--- src/rtl/lfsr_rand_arbiter.sv ---
// Round-robin front end sharing one Fibonacci LFSR: a grant runs SHIFTS shift cycles, then the
// word is held (LFSR frozen) on a valid/ready response until the consumer takes it.
module lfsr_rand_arbiter #(
  parameter int              WIDTH  = 16,
  parameter int              NREQ   = 4,
  parameter int              SHIFTS = 16,
  parameter logic [WIDTH-1:0] SEED  = 16'hACE1
) (
  input  logic                    clk,
  input  logic                    rst_b,
  input  logic [NREQ-1:0]         req,
  output logic [NREQ-1:0]         gnt,
  input  logic                    reseed_valid,
  input  logic [WIDTH-1:0]        reseed_value,
  output logic                    reseed_ack,
  output logic                    rsp_valid,
  input  logic                    rsp_ready,
  output logic [$clog2(NREQ)-1:0] rsp_id,
  output logic [WIDTH-1:0]        rsp_data,
  output logic                    lfsr_load,
  output logic                    lfsr_shift_en,
  output logic [WIDTH-1:0]        lfsr_in,
  output logic                    lfsr_din,
  input  logic [WIDTH-1:0]        lfsr_out
);
  localparam int IDW = $clog2(NREQ);
  localparam int CW  = $clog2(SHIFTS + 1);

  typedef enum logic [1:0] {INIT, IDLE, RUN, RESP} state_e;

  state_e           state_q, state_d;
  logic [IDW-1:0]   rr_q, rr_d;
  logic [IDW-1:0]   owner_q, owner_d;
  logic [CW-1:0]    cnt_q, cnt_d;
  logic [WIDTH-1:0] seed_q, seed_d;
  logic [NREQ-1:0]  gnt_q, gnt_d;

  logic             win_found;
  logic [IDW-1:0]   win_idx;
  logic [IDW-1:0]   idx;

  // First requester at or after the round-robin pointer, wrapping.
  always_comb begin
    win_found = 1'b0;
    win_idx   = '0;
    idx       = '0;
    for (int i = 0; i < NREQ; i++) begin
      idx = IDW'((int'(rr_q) + i) % NREQ);
      if (!win_found && req[idx]) begin
        win_found = 1'b1;
        win_idx   = idx;
      end
    end
  end

  always_ff @(posedge clk) begin
    if (!rst_b) begin
      state_q <= INIT;
      rr_q    <= '0;
      owner_q <= '0;
      cnt_q   <= '0;
      seed_q  <= SEED;
      gnt_q   <= '0;
    end else begin
      state_q <= state_d;
      rr_q    <= rr_d;
      owner_q <= owner_d;
      cnt_q   <= cnt_d;
      seed_q  <= seed_d;
      gnt_q   <= gnt_d;
    end
  end

  always_comb begin
    state_d = state_q;
    rr_d    = rr_q;
    owner_d = owner_q;
    cnt_d   = cnt_q;
    seed_d  = seed_q;
    gnt_d   = '0;
    case (state_q)
      INIT: state_d = IDLE;
      IDLE: begin
        // A stuck-at-zero LFSR can never recover on its own, so it outranks everything.
        if (lfsr_out == '0) begin
          state_d = INIT;
          seed_d  = SEED;
        end else if (reseed_valid) begin
          state_d = INIT;
          seed_d  = (reseed_value == '0) ? SEED : reseed_value;
        end else if (win_found) begin
          state_d        = RUN;
          owner_d        = win_idx;
          cnt_d          = CW'(SHIFTS - 1);
          rr_d           = (win_idx == IDW'(NREQ - 1)) ? '0 : win_idx + IDW'(1);
          gnt_d[win_idx] = 1'b1;
        end
      end
      RUN: begin
        if (cnt_q == '0) begin
          state_d = RESP;
        end else begin
          cnt_d = cnt_q - CW'(1);
        end
      end
      RESP: if (rsp_ready) state_d = IDLE;
      default: state_d = INIT;
    endcase
  end

  // While reset is asserted every output is forced quiet and the LFSR sees the default seed.
  always_comb begin
    gnt           = '0;
    reseed_ack    = 1'b0;
    rsp_valid     = 1'b0;
    rsp_id        = '0;
    rsp_data      = '0;
    lfsr_load     = 1'b0;
    lfsr_shift_en = 1'b0;
    lfsr_in       = SEED;
    if (rst_b) begin
      lfsr_in = seed_q;
      gnt     = gnt_q;
      case (state_q)
        INIT: lfsr_load = 1'b1;
        IDLE: reseed_ack = reseed_valid && (lfsr_out != '0);
        RUN:  lfsr_shift_en = 1'b1;
        RESP: begin
          rsp_valid = 1'b1;
          rsp_id    = owner_q;
          rsp_data  = lfsr_out;
        end
        default: lfsr_load = 1'b0;
      endcase
    end
  end

  assign lfsr_din = 1'b0;

endmodule

--- config.mk ---
export PLATFORM = asap7
export DESIGN_NAME = lfsr_rand_arbiter
export DESIGN_NICKNAME = d
export VERILOG_FILES = /design/src/rtl/lfsr_rand_arbiter.sv
export SDC_FILE = /design/constraint.sdc
export NUM_CORES = 1
export LEC_CHECK = 0
export BUFFER_PORTS_ARGS = -buffer_cell BUFx2_ASAP7_75t_R
export CORE_MARGIN = 1
export CORE_UTILIZATION = 34
export CORNER = BC
export DETAILED_ROUTE_END_ITERATION = 12
export HOLD_SLACK_MARGIN = 3.0
export PLACE_DENSITY = 0.66
export SYNTH_ARGS = -nofsm -noshare
export SYNTH_HDL_FRONTEND = slang
export SYNTH_SLANG_ARGS = --single-unit
--- constraint.sdc ---
# times in ps, capacitances in fF
create_clock -name clk -period 330 [get_ports clk]
set_input_delay 66 -clock clk [delete_from_list [all_inputs] [get_ports clk]]
set_output_delay 66 -clock clk [all_outputs]
set_load 2 [all_outputs]
==> results of run 1 <==
==> power breakdown <==
group / switching, mW / internal [mW]
Clock: 0.0479 / 0.0480
Sequential: 0.0113 / 0.162
Combinational: 0.0462 / 0.0439
==> metrics by stage <==
step	cells	power [mW]	instance area, um^2
2_1_floorplan	207	0.246	24.9
3_3_place_gp	341	0.269	31.7
3_5_place_dp	341	0.269	31.7
4_1_cts	348	0.361	32.4
5_1_grt	348	0.370	32.4
6_report	348	0.359	32.4
==> metal layers <==
metal / GRT usage / vias up
M7: 0 / -
M6: 0 / 0
M5: 0.0247 / 0
M1: - / 875
M3: 0.108 / 151
M4: 0.0361 / 29
M2: 0.130 / 1025
==> kinds of logic (layout without fill, tap and decap cells) <==
logic type / Yosys count / in the layout / share of synthesized area
XOR/XNOR: 1 / 1 / 0.00645
buffers and inverters: 44 / 123 / 0.101
other: 1 / 1 / 0.00176
AO/OA/AOI/OAI: 49 / 49 / 0.226
AND/OR/NAND/NOR: 81 / 81 / 0.301
flip-flops: 31 / 31 / 0.364
==> sequential cells by signal, summed over array words and instances (netlist names) <==
name,cells
cnt_q,5
gnt_q,4
owner_q,2
rr_q,2
seed_q,16
state_q,2
==> placed cells by master, fill, tap and decap left out <==
master,instances
AND2x2_ASAP7_75t_R,29
AND2x4_ASAP7_75t_R,1
AND3x1_ASAP7_75t_R,9
AND4x1_ASAP7_75t_R,6
AND4x2_ASAP7_75t_R,1
AO21x1_ASAP7_75t_R,8
AO21x2_ASAP7_75t_R,1
AO221x1_ASAP7_75t_R,2
AO32x1_ASAP7_75t_R,15
AOI211x1_ASAP7_75t_R,2
AOI21x1_ASAP7_75t_R,4
BUFx12_ASAP7_75t_R,1
BUFx2_ASAP7_75t_R,86
BUFx3_ASAP7_75t_R,2
BUFx4f_ASAP7_75t_R,1
DFFHQNx1_ASAP7_75t_R,31
INVx1_ASAP7_75t_R,33
NAND2x1_ASAP7_75t_R,11
NOR2x1_ASAP7_75t_R,8
OA211x2_ASAP7_75t_R,4
OA21x2_ASAP7_75t_R,4
OA22x2_ASAP7_75t_R,1
OAI21x1_ASAP7_75t_R,8
OR3x1_ASAP7_75t_R,3
OR4x1_ASAP7_75t_R,10
OR4x2_ASAP7_75t_R,1
OR5x1_ASAP7_75t_R,2
TIELOx1_ASAP7_75t_R,1
XNOR2x2_ASAP7_75t_R,1
==> worst paths after layout <==
path | from | endpoint | slack [ps] | cells past startpoint
worst min-delay path | seed_q[6] | seed_q[6] | 37 | 1
worst max register to register | state_q[0] | cnt_q[3] | 149 | 5
worst max-delay path | state_q[1] | rsp_id[1] | 49 | 4
worst min register to register | seed_q[6] | seed_q[6] | 37 | 1
==> final cells by class <==
type,count,area [um^2],share of cell area
tap,62,1.81,0.0558
multi-input combinational,131,13.3,0.410
inverter,33,1.44,0.0446
sequential,31,9.04,0.279
tie,1,0.0437,0.00135
timing repair buffer,83,6.08,0.188
clock buffer,7,0.714,0.0221
==> results by stage, run 1 <==
Outcome:
- The flow ran to the end, and the final reports show no timing, DRC or antenna violations.

Timing:
- The worst slew slack as a fraction of its limit is 0.737.
- Setup repair after global routing left no endpoint under its margin.
- The post-route clock period utilization is 0.851.
- The highest clock rate is ~3.6 GHz.
- The clock arrives with a little over 2 ps of skew.
- Setup violations remaining at the end of the flow were counted as 0.
- The hold violation total from the final report is 0.
- The worst setup slack after layout is roughly 49 ps.
- The total negative slack is 0 ps.
- Subtracting the final worst setup slack from the clock period gives between 200 and 300 ps.
- The slew at the pin with the worst max-slew slack is 84.3 ps.
- The worst hold margin is 36.6 ps.
- The final count of pins violating max slew came to 0.

Synthesis:
- The library cell with the highest instance count after synthesis is INVx1_ASAP7_75t_R.
- The share of synthesized area occupied by flip-flops and latches is 0.364.
- Counting flops with an async set or reset pin after synthesis yields a share of 0.
- Of the post-synthesis cell area, the dominant cell type holds 0.364.
- The most used flip-flop cell after synthesis is DFFHQNx1_ASAP7_75t_R.
- Ranked by total cell area, the synthesized netlist is headed by DFFHQNx1_ASAP7_75t_R, AND2x2_ASAP7_75t_R, AO32x1_ASAP7_75t_R, INVx1_ASAP7_75t_R, OR4x1_ASAP7_75t_R.
- The cell type with the highest aggregate area in the netlist is DFFHQNx1_ASAP7_75t_R.
- By count the netlist is led by INVx1_ASAP7_75t_R, DFFHQNx1_ASAP7_75t_R, AND2x2_ASAP7_75t_R.
- The number of distinct library cells after synthesis is 28.
- The gate count after technology mapping is between 200 and 250.
- For this run, the number of Yosys warnings is 1.
- After synthesis, the mean cell area works out to approximately 0.12 um^2.
- After synthesis the netlist holds a flip-flop and latch count of 31.
- The synthesized netlist occupies a cell area of 24.9 um^2.
- The number of nets in the synthesized netlist is roughly 250.

Worst setup path:
- In this design, the stage delay of the slowest critical-path cell is 59 ps.
- STA puts the critical path data arrival time at approximately 210 ps.
- The critical path goes through INVx1 -> AND3x1 -> AND2x2 -> BUFx2.
- The cell family contributing the most delay on the critical path is simple AND/OR/NAND/NOR gates.
- STA classifies the critical path startpoint as a register.
- At the worst endpoint, the required time is 264 ps.
- The maximum fanout along the worst path is 19.
- The standard cell with the maximum stage delay on the critical path is DFFHQNx1_ASAP7_75t_R.
- The buffers plus inverters on the worst setup path is 2.
- The type of the worst setup path is register to output port.
- The worst setup path is captured at an output port.

Placement:
- The half-perimeter wire length after detailed placement is approximately 450 um.
- The pre-CTS setup slack is around 55 ps.
- The number of port buffers is 81.
- Routability-driven placement finished with a final weighted congestion of roughly 0.55.

Floorplanning:
- The initial utilization of the core area, before any placement, comes to 0.350.
- The area inside the core boundary is between 70 and 80 um^2.
- The number of primary I/O pins is between 80 and 90.
- The number of core rows is 31.
- The x dimension of the die is 10.6 um.
- The area of the die is 111 um^2.
- The floorplan die height is 10.6 um.

Flow run:
- Max-cap violations in this run came to 0.

Drt:
- The DRC violations left is 0.
- Dividing the detail-routed via count by the number of cells gives approximately 6.
- The detailed-routing wirelength on M2 is 222 um.
- The M3 wire length is around 220 um.
- The uppermost metal layer occupied by signal nets is M5.
- The residual antenna-violating net count after detailed routing is 0.
- For this block, the via count after detailed routing is about 2,100.
- Wire segments on M4 add up to slightly above 80 um in the final route.
- The DRC marker count from the first detailed-route iteration is 40.
- The sum of routed wire length over all layers is 557 um.
- The first TritonRoute pass finished after 3 iterations.
- The detailed-route wire length per cell is roughly 1.6 um.

Finish:
- Of the cells placed in the final design, the portion with a size suffix greater than 1 is 0.465.
- The layout filler cell count is ~400.
- The number of nets in the final layout is 326.
- The number of antenna diodes in the final layout is 0.
- The area overhead of the layout relative to synthesis is 30.3%.
- The final standard cell utilization of the core is 0.457.

Clocking:
- The sink count of the clock tree is 31.
- The tree is rooted in a BUFx2_ASAP7_75t_R.
- The CTS tree is done.
- The buffer levels on the longest clock path is 2.
- The number of gates resized after CTS was 0.
- The number of levels the H-tree was split into is 2.
- In this run the post-CTS setup repair buffer count came out at 0.
- The hold buffer count at cts is 0.
- The clock latency on the worst-skew pair is 36 ps.
- Counting the buffers created by CTS gives 5.
- The clock transition at the registers of the reported paths is 21 ps.

Min path:
- The class of the most critical hold timing path is register to register.

Global route:
- The via count of the first global-routing pass is 2,001.
- For this run, the total global-route usage over all layers was measured as 0.0606.
- The global-route wire length before repair is between 800 and 900 um.
- The total congestion overflow is 0.
- Entering global routing, the biggest net connects 22 pins.

Power and ir drop:
- The cell leakage power is 20.0 nW.
- The total power per unit cell area is about 11,000 nW/um^2.
- The worst-case IR drop observed on VDD is roughly 2.4 mV.
Note: power is estimated with default switching activity, not from simulation.
==> run 2, diff against run 1 <==
--- a/config.mk
+++ b/config.mk
@@ -6,6 +6,7 @@
 export NUM_CORES = 1
 export LEC_CHECK = 0
 export BUFFER_PORTS_ARGS = -buffer_cell BUFx2_ASAP7_75t_R
+export CORE_ASPECT_RATIO = 1.2
 export CORE_MARGIN = 1
 export CORE_UTILIZATION = 34
 export CORNER = BC
==> results by stage, run 2 (synthesis results as in run 1) <==
Clocking:
- The buffer levels on the longest clock path was 2 (unchanged).
- The hold buffer count at cts is 0 (unchanged).
- The post-CTS resize count came to 0 (unchanged).
- The clock latency on the worst-skew pair was 36 ps (about the same).
- The clock buffer count from CTS was 5 (unchanged).
- The post-CTS repair timing setup buffer count came to 0 (unchanged).
- The sink count of the clock tree is 31 (unchanged).
- The clock transition at the registers of the reported paths is 21 ps (about the same).
- The number of levels the H-tree was split into is 2 (unchanged).
- The tree is rooted in a BUFx2_ASAP7_75t_R.
- TritonCTS built the clock tree.

Power and ir drop:
- The largest vdd supply drop is 2.35 mV (-0.88%).
- The total power is 358 uW (-0.20%).
- The total power per unit cell area is 11,000 nW/um^2 (-0.56%).
- The cell leakage power is 20.0 nW (-0.33%).

Timing:
- The final count of pins violating max slew came to 0 (unchanged).
- The hold violation total from the final report came to 0 (unchanged).
- The post-route clock skew came to 2.77 ps (+0.715 ps).
- The time the worst path needs with I/O delays and setup is 283 ps (+1.89 ps).
- Setup repair after global routing left no endpoint under its margin.
- The highest clock rate is 3.54 GHz (-0.67%).
- The post-route clock period utilization was 0.857 (+0.00574).
- The slew at the pin with the worst max-slew slack is 84.3 ps (+0.0334 ps).
- The count of endpoints failing setup in the final report is 0 (unchanged).
- The worst slew slack as a fraction of its limit is 0.737 (about the same).
- The worst hold margin was 36.2 ps (-0.385 ps).
- The total negative slack is 0 ps (unchanged).

Finish:
- The count of antenna diodes in the layout came to 0 (unchanged).
- Relative to the synthesized area, the layout overhead comes to 30.8%.
- In the final layout, the registers with the most flip-flops are seed_q (16), cnt_q (5), gnt_q (4).
- Leaving out fill and tap cells, the most frequent cell in the layout is BUFx2_ASAP7_75t_R.
- In the layout the commonest cells are BUFx2_ASAP7_75t_R, INVx1_ASAP7_75t_R, DFFHQNx1_ASAP7_75t_R.
- The register name with the most flops is seed_q.
- The final design instance area without fill is 32.5 um^2 (+0.36%).
- The share of cells above drive strength 1 is 0.465 (unchanged).
- The non-filler instance count after layout is 354 (+1.7%).
- The number of nets in the final layout was 325 (-0.31%).
- The number of flip-flops under the largest register name is 16 (unchanged).

Drt:
- The DRC marker count from the first detailed-route iteration is 101 (+150%).
- The detailed-route wire length per cell is 1.55 um (-3.3%).
- The sum of routed wire length over all layers is 548 um (-1.6%).
- The detailed-routing wirelength on M2 is 224 um (+0.90%).
- The length of routed M4 wiring is 78 um (-4.9%).
- The M3 wire length is 229 um (+2.2%).
- The ratio of routed vias to standard cells is 5.89 (-1.4%).
- The number of iterations in the first detailed-routing pass is 3 (unchanged).
- The DRC violations left was 0 (unchanged).
- The residual antenna-violating net count after detailed routing was 0 (unchanged).
- The total number of vias was 2,086 (+0.29%).

Worst setup path:
- The most critical setup path has its startpoint at state_q[1].
- The worst setup path is launched from a register.
- The maximum fanout along the worst path was 19 (unchanged).
- STA classifies the critical path endpoint as an output port.
- In this run the critical register-to-register path is launched from state_q[0].
- The minimum setup slack among reg-to-reg paths is 147 ps (-2 ps).
- The endpoint of the most critical setup path is rsp_data[3].
- The number of cells on the worst reg-to-reg path came to 5 (unchanged).
- The worst endpoint required time is 264 ps (about the same).
- The arrival time of the worst setup path came to 217 ps (+2 ps).
- The reg-to-reg critical path endpoint is cnt_q[3].
- The critical path is of the register to output port type.

Global route:
- The pin count of the biggest net entering global routing is 34 (+55%).
- The combined global-route utilization of all metal layers came to 0.0623 (+0.00167).
- The global-route wire length before repair is 904 um (+3.1%).
- The via count of the first global-routing pass is 1,996 (-0.25%).
- The total congestion overflow came to 0 (unchanged).

Placement:
- The cell count after placement came to 346 (+1.5%).
- The half-perimeter wire length after detailed placement is 443 um (-1.3%).
- The routability congestion estimate from global placement came to 0.543 (-1.3%).
- The number of port buffers came to 81 (unchanged).
- The placement-stage cell area was 31.8 um^2 (+0.28%).

Floorplanning:
- The floorplan die height is 11.4 um (+7.7%).
- The area of the die was 111 um^2 (+0.13%).
- The number of core rows is 34 (+9.7%).
- The area inside the core boundary was 71.4 um^2 (+0.60%).
- The starting utilization of the core area is 0.348 (-0.00208).
- The x dimension of the die is 9.81 um (-7.1%).
- The number of primary I/O pins is 83 (unchanged).

Outcome:
- The run finished with clean final reports.

Min path:
- The class of the most critical hold timing path is register to register.

Flow run:
- The number of max-cap violations is 0 (unchanged).
==> run 2: cell count changes in the layout (fill, tap and decap cells not counted) <==
cell	before	now
BUFx3_ASAP7_75t_R	2	1
BUFx2_ASAP7_75t_R	86	88
BUFx4f_ASAP7_75t_R	1	0
==> run 2: report_power, final <==
part	switching [mW]	total (mW)	internal [mW]
Combinational	0.0461	0.0898	0.0436
Sequential	0.0112	0.173	0.162
Clock	0.0473	0.0957	0.0484
Total	0.105	0.358	0.254
==> run 2: routing by layer <==
layer,GRT usage,part of all wire,vias up
M7,0,0,-
M6,0,0,0
M5,0.0179,0.027,0
M4,0.0400,0.14,23
M3,0.108,0.42,140
M2,0.140,0.41,1049
M1,-,-,874
==> run 2: how the worst min path moves through the flow <==
stage / startpoint / endpoint / depth (start not counted)
5_1_grt: seed_q[13] / seed_q[13] / 1
3_5_place_dp: seed_q[13] / seed_q[13] / 1
6_report: seed_q[13] / seed_q[13] / 1
2_1_floorplan: seed_q[0] / seed_q[0] / 1
3_3_place_gp: seed_q[11] / seed_q[11] / 1
4_1_cts: seed_q[13] / seed_q[13] / 1
==> run 2: critical path, stage by stage (launching register included) <==
cell and delay, ps:
DFFHQNx1_ASAP7_75t_R 59, INVx1_ASAP7_75t_R 22, AND3x1_ASAP7_75t_R 52, AND2x2_ASAP7_75t_R 26
BUFx2_ASAP7_75t_R 15
==> run 2: metrics by stage <==
step / util / setup WS (ps)
2_1_floorplan: - / 83.9
3_3_place_gp: 0.445 / 54.8
3_5_place_dp: 0.445 / 54.5
4_1_cts: 0.455 / 46.8
5_1_grt: 0.455 / 37.5
6_report: 0.455 / 47.4
==> run 2: layout make-up <==
type,count,area [um^2]
Fill cell,401,38.9
Tie cell,1,0.0437
Clock buffer,8,0.744
Sequential cell,31,9.04
Inverter,33,1.44
Timing Repair Buffer,82,5.99
Tap cell,68,1.98
Multi-Input combinational cell,131,13.3
==> run 3, diff against run 2 <==
--- a/config.mk
+++ b/config.mk
@@ -8,11 +8,11 @@
 export BUFFER_PORTS_ARGS = -buffer_cell BUFx2_ASAP7_75t_R
 export CORE_ASPECT_RATIO = 1.2
 export CORE_MARGIN = 1
-export CORE_UTILIZATION = 34
+export CORE_UTILIZATION = 53
 export CORNER = BC
 export DETAILED_ROUTE_END_ITERATION = 12
 export HOLD_SLACK_MARGIN = 3.0
-export PLACE_DENSITY = 0.66
+export PLACE_DENSITY = 0.92
 export SYNTH_ARGS = -nofsm -noshare
 export SYNTH_HDL_FRONTEND = slang
 export SYNTH_SLANG_ARGS = --single-unit
==> constraint.sdc (replaced) <==
# times in ps, capacitances in fF
create_clock -name clk -period 330 [get_ports clk]
set_input_delay 66 -clock clk [delete_from_list [all_inputs] [get_ports clk]]
set_output_delay 66 -clock clk [all_outputs]
set_load 10 [all_outputs]
==> results by stage, run 3 (synthesis results as in run 1) <==
Drt:
- The sum of routed wire length over all layers was 523 um (-4.6%).
- The residual antenna-violating net count after detailed routing is 0 (unchanged).
- The number of iterations in the first detailed-routing pass is 4 (+1).
- The detailed-routing wirelength on M2 is 176 um (-21%).
- The detailed-route wire length per cell is 1.53 um (-0.92%).
- The M3 wire length is 235 um (+2.6%).
- The DRC violations left is 0 (unchanged).
- The ratio of routed vias to standard cells is 6.29 (+6.7%).
- The total number of vias came to 2,145 (+2.8%).
- The length of routed M4 wiring was 91 um (+17%).
- The DRC marker count from the first detailed-route iteration is 46 (-54%).

Timing:
- The count of endpoints failing setup in the final report is 0 (unchanged).
- The post-route clock period utilization came to 0.888 (+0.0319).
- Setup repair after global routing left no endpoint under its margin.
- The total negative slack came to 0 ps (unchanged).
- The final count of pins violating max slew was 0 (unchanged).
- The highest clock rate is 3.41 GHz (-3.6%).
- The hold violation total from the final report is 0 (unchanged).
- The post-route clock skew is 2.20 ps (-0.565 ps).
- The worst slew slack as a fraction of its limit is 0.743 (+0.00683).
- The worst hold margin is 36.3 ps (+0.157 ps).
- The slew at the pin with the worst max-slew slack is 82.1 ps (-2.18 ps).
- The time the worst path needs with I/O delays and setup came to 293 ps (+10.5 ps).

Clocking:
- The clock buffer count from CTS was 5 (unchanged).
- The clock transition at the registers of the reported paths is 21 ps (about the same).
- The post-CTS repair timing setup buffer count is 0 (unchanged).
- The clock latency on the worst-skew pair came to 36 ps (about the same).
- The number of levels the H-tree was split into is 2 (unchanged).
- The buffer type at the clock tree root is BUFx2_ASAP7_75t_R.
- The hold buffer count at cts is 0 (unchanged).
- TritonCTS built the clock tree.
- The buffer levels on the longest clock path came to 2 (unchanged).
- The post-CTS resize count is 0 (unchanged).
- The sink count of the clock tree is 31 (unchanged).

Finish:
- The number of nets in the final layout is 326 (+0.31%).
- In the layout the commonest cells are BUFx2_ASAP7_75t_R, INVx1_ASAP7_75t_R, DFFHQNx1_ASAP7_75t_R.
- The number of flip-flops under the largest register name is 16 (unchanged).
- The non-filler instance count after layout is 341 (-3.7%).
- The count of antenna diodes in the layout is 0 (unchanged).
- Leaving out fill and tap cells, the most frequent cell in the layout is BUFx2_ASAP7_75t_R.
- The share of cells above drive strength 1 was 0.467 (+0.00186).
- The layout filler cell count was 239 (-40%).
- The register with the most flip-flops in the final layout is seed_q.
- In the final layout, the registers with the most flip-flops are seed_q (16), cnt_q (5), gnt_q (4).
- Compared with the post-synthesis result, the final layout area differs by 29.5%.

Worst setup path:
- The maximum fanout along the worst path is 19 (unchanged).
- The sort of element at the start of the critical path is a register.
- The type of the worst setup path is register to output port.
- The peak per-stage delay on the critical path was 59 ps (about the same).
- The worst endpoint required time is 264 ps (about the same).
- Traced cell by cell, the critical path runs through INVx1 -> AND3x1 -> AND2x2 -> BUFx2.
- The buffers plus inverters on the worst setup path is 2 (unchanged).
- The slowest stage of the critical path is the DFFHQNx1_ASAP7_75t_R cell.
- STA classifies the critical path endpoint as an output port.
- The cell family contributing the most delay on the critical path is simple AND/OR/NAND/NOR gates.
- The arrival time of the worst setup path is 227 ps (+11 ps).

Floorplanning:
- The x dimension of the die came to 8.25 um (-16%).
- The number of primary I/O pins is 83 (unchanged).
- The floorplan die height is 9.50 um (-16%).
- The number of core rows is 27 (-21%).
- The area inside the core boundary is 45.3 um^2 (-37%).
- The area of the die is 78.4 um^2 (-30%).
- The starting utilization of the core area is 0.549 (+0.201).

Flow run:
- The number of max-cap violations is 0 (unchanged).

Global route:
- The via count of the first global-routing pass is 1,984 (-0.60%).
- The total congestion overflow is 0 (unchanged).
- The global-route wire length before repair came to 841 um (-7.0%).
- The combined global-route utilization of all metal layers is 0.0827 (+0.0204).
- The pin count of the biggest net entering global routing is 22 (-35%).

Power and ir drop:
- The cell leakage power was 20.0 nW (+0.33%).
- The total power per unit cell area is 11,800 nW/um^2 (+6.9%).
- The largest vdd supply drop is 2.84 mV (+21%).

Placement:
- The number of port buffers came to 81 (unchanged).
- The cell count after placement came to 333 (-3.8%).
- The routability congestion estimate from global placement is 0.562 (+3.5%).
- The half-perimeter wire length after detailed placement came to 433 um (-2.3%).

Outcome:
- The flow ran to the end, and the final reports show no timing, DRC or antenna violations.

Min path:
- The class of the most critical hold timing path is register to register.
==> run 3: cell types whose count changed in the layout (fill, tap and decap cells not counted), sizes merged <==
cell / previous run / this run
BUF: 90 / 91
==> run 3: final cells by class <==
| class | instances | area, um^2 | share of cell area |
|---|---|---|---|
| flip-flops and latches | 31 | 9.04 | 0.281 |
| tie cells | 1 | 0.0437 | 0.00136 |
| clock buffers | 8 | 0.744 | 0.0231 |
| multi-input cells | 131 | 13.3 | 0.412 |
| repair buffers | 83 | 6.08 | 0.189 |
| inverters | 33 | 1.44 | 0.0448 |
| well taps | 54 | 1.57 | 0.0489 |
==> run 3: where the power goes <==
| part | internal (mW) | switching [mW] |
|---|---|---|
| combinational | 0.0442 | 0.0657 |
| sequential | 0.162 | 0.0114 |
| clock | 0.0484 | 0.0479 |
==> run 3: per-layer routing <==
layer	up-vias	track usage	part of all wire
M3	154	0.160	0.45
M2	1089	0.163	0.34
M6	0	0	0
M4	26	0.0579	0.17
M7	-	0	0
M5	0	0.0241	0.036
M1	876	-	-
==> run 3: worst paths after layout <==
kind | startpoint | endpoint | slack, ps | depth (start not counted)
setup reg to reg | state_q[0] | cnt_q[3] | 146 | 5
setup / recovery | state_q[1] | rsp_data[13] | 37 | 4
hold reg to reg | seed_q[10] | seed_q[10] | 36 | 1
hold / removal | seed_q[10] | seed_q[10] | 36 | 1
==> run 3: stage by stage <==
| step | setup WS (ps) | cell area [um^2] | utilization | power (mW) |
|---|---|---|---|---|
| finish | 36.8 | 32.2 | 0.711 | 0.379 |
| global route | 29.9 | 32.2 | 0.711 | 0.387 |
| CTS | 39.0 | 32.2 | 0.711 | 0.379 |
| detailed placement | 45.7 | 31.4 | 0.695 | 0.288 |
| global placement | 46.1 | 31.4 | 0.695 | 0.287 |
| floorplan | 80.2 | 24.9 | - | 0.266 |
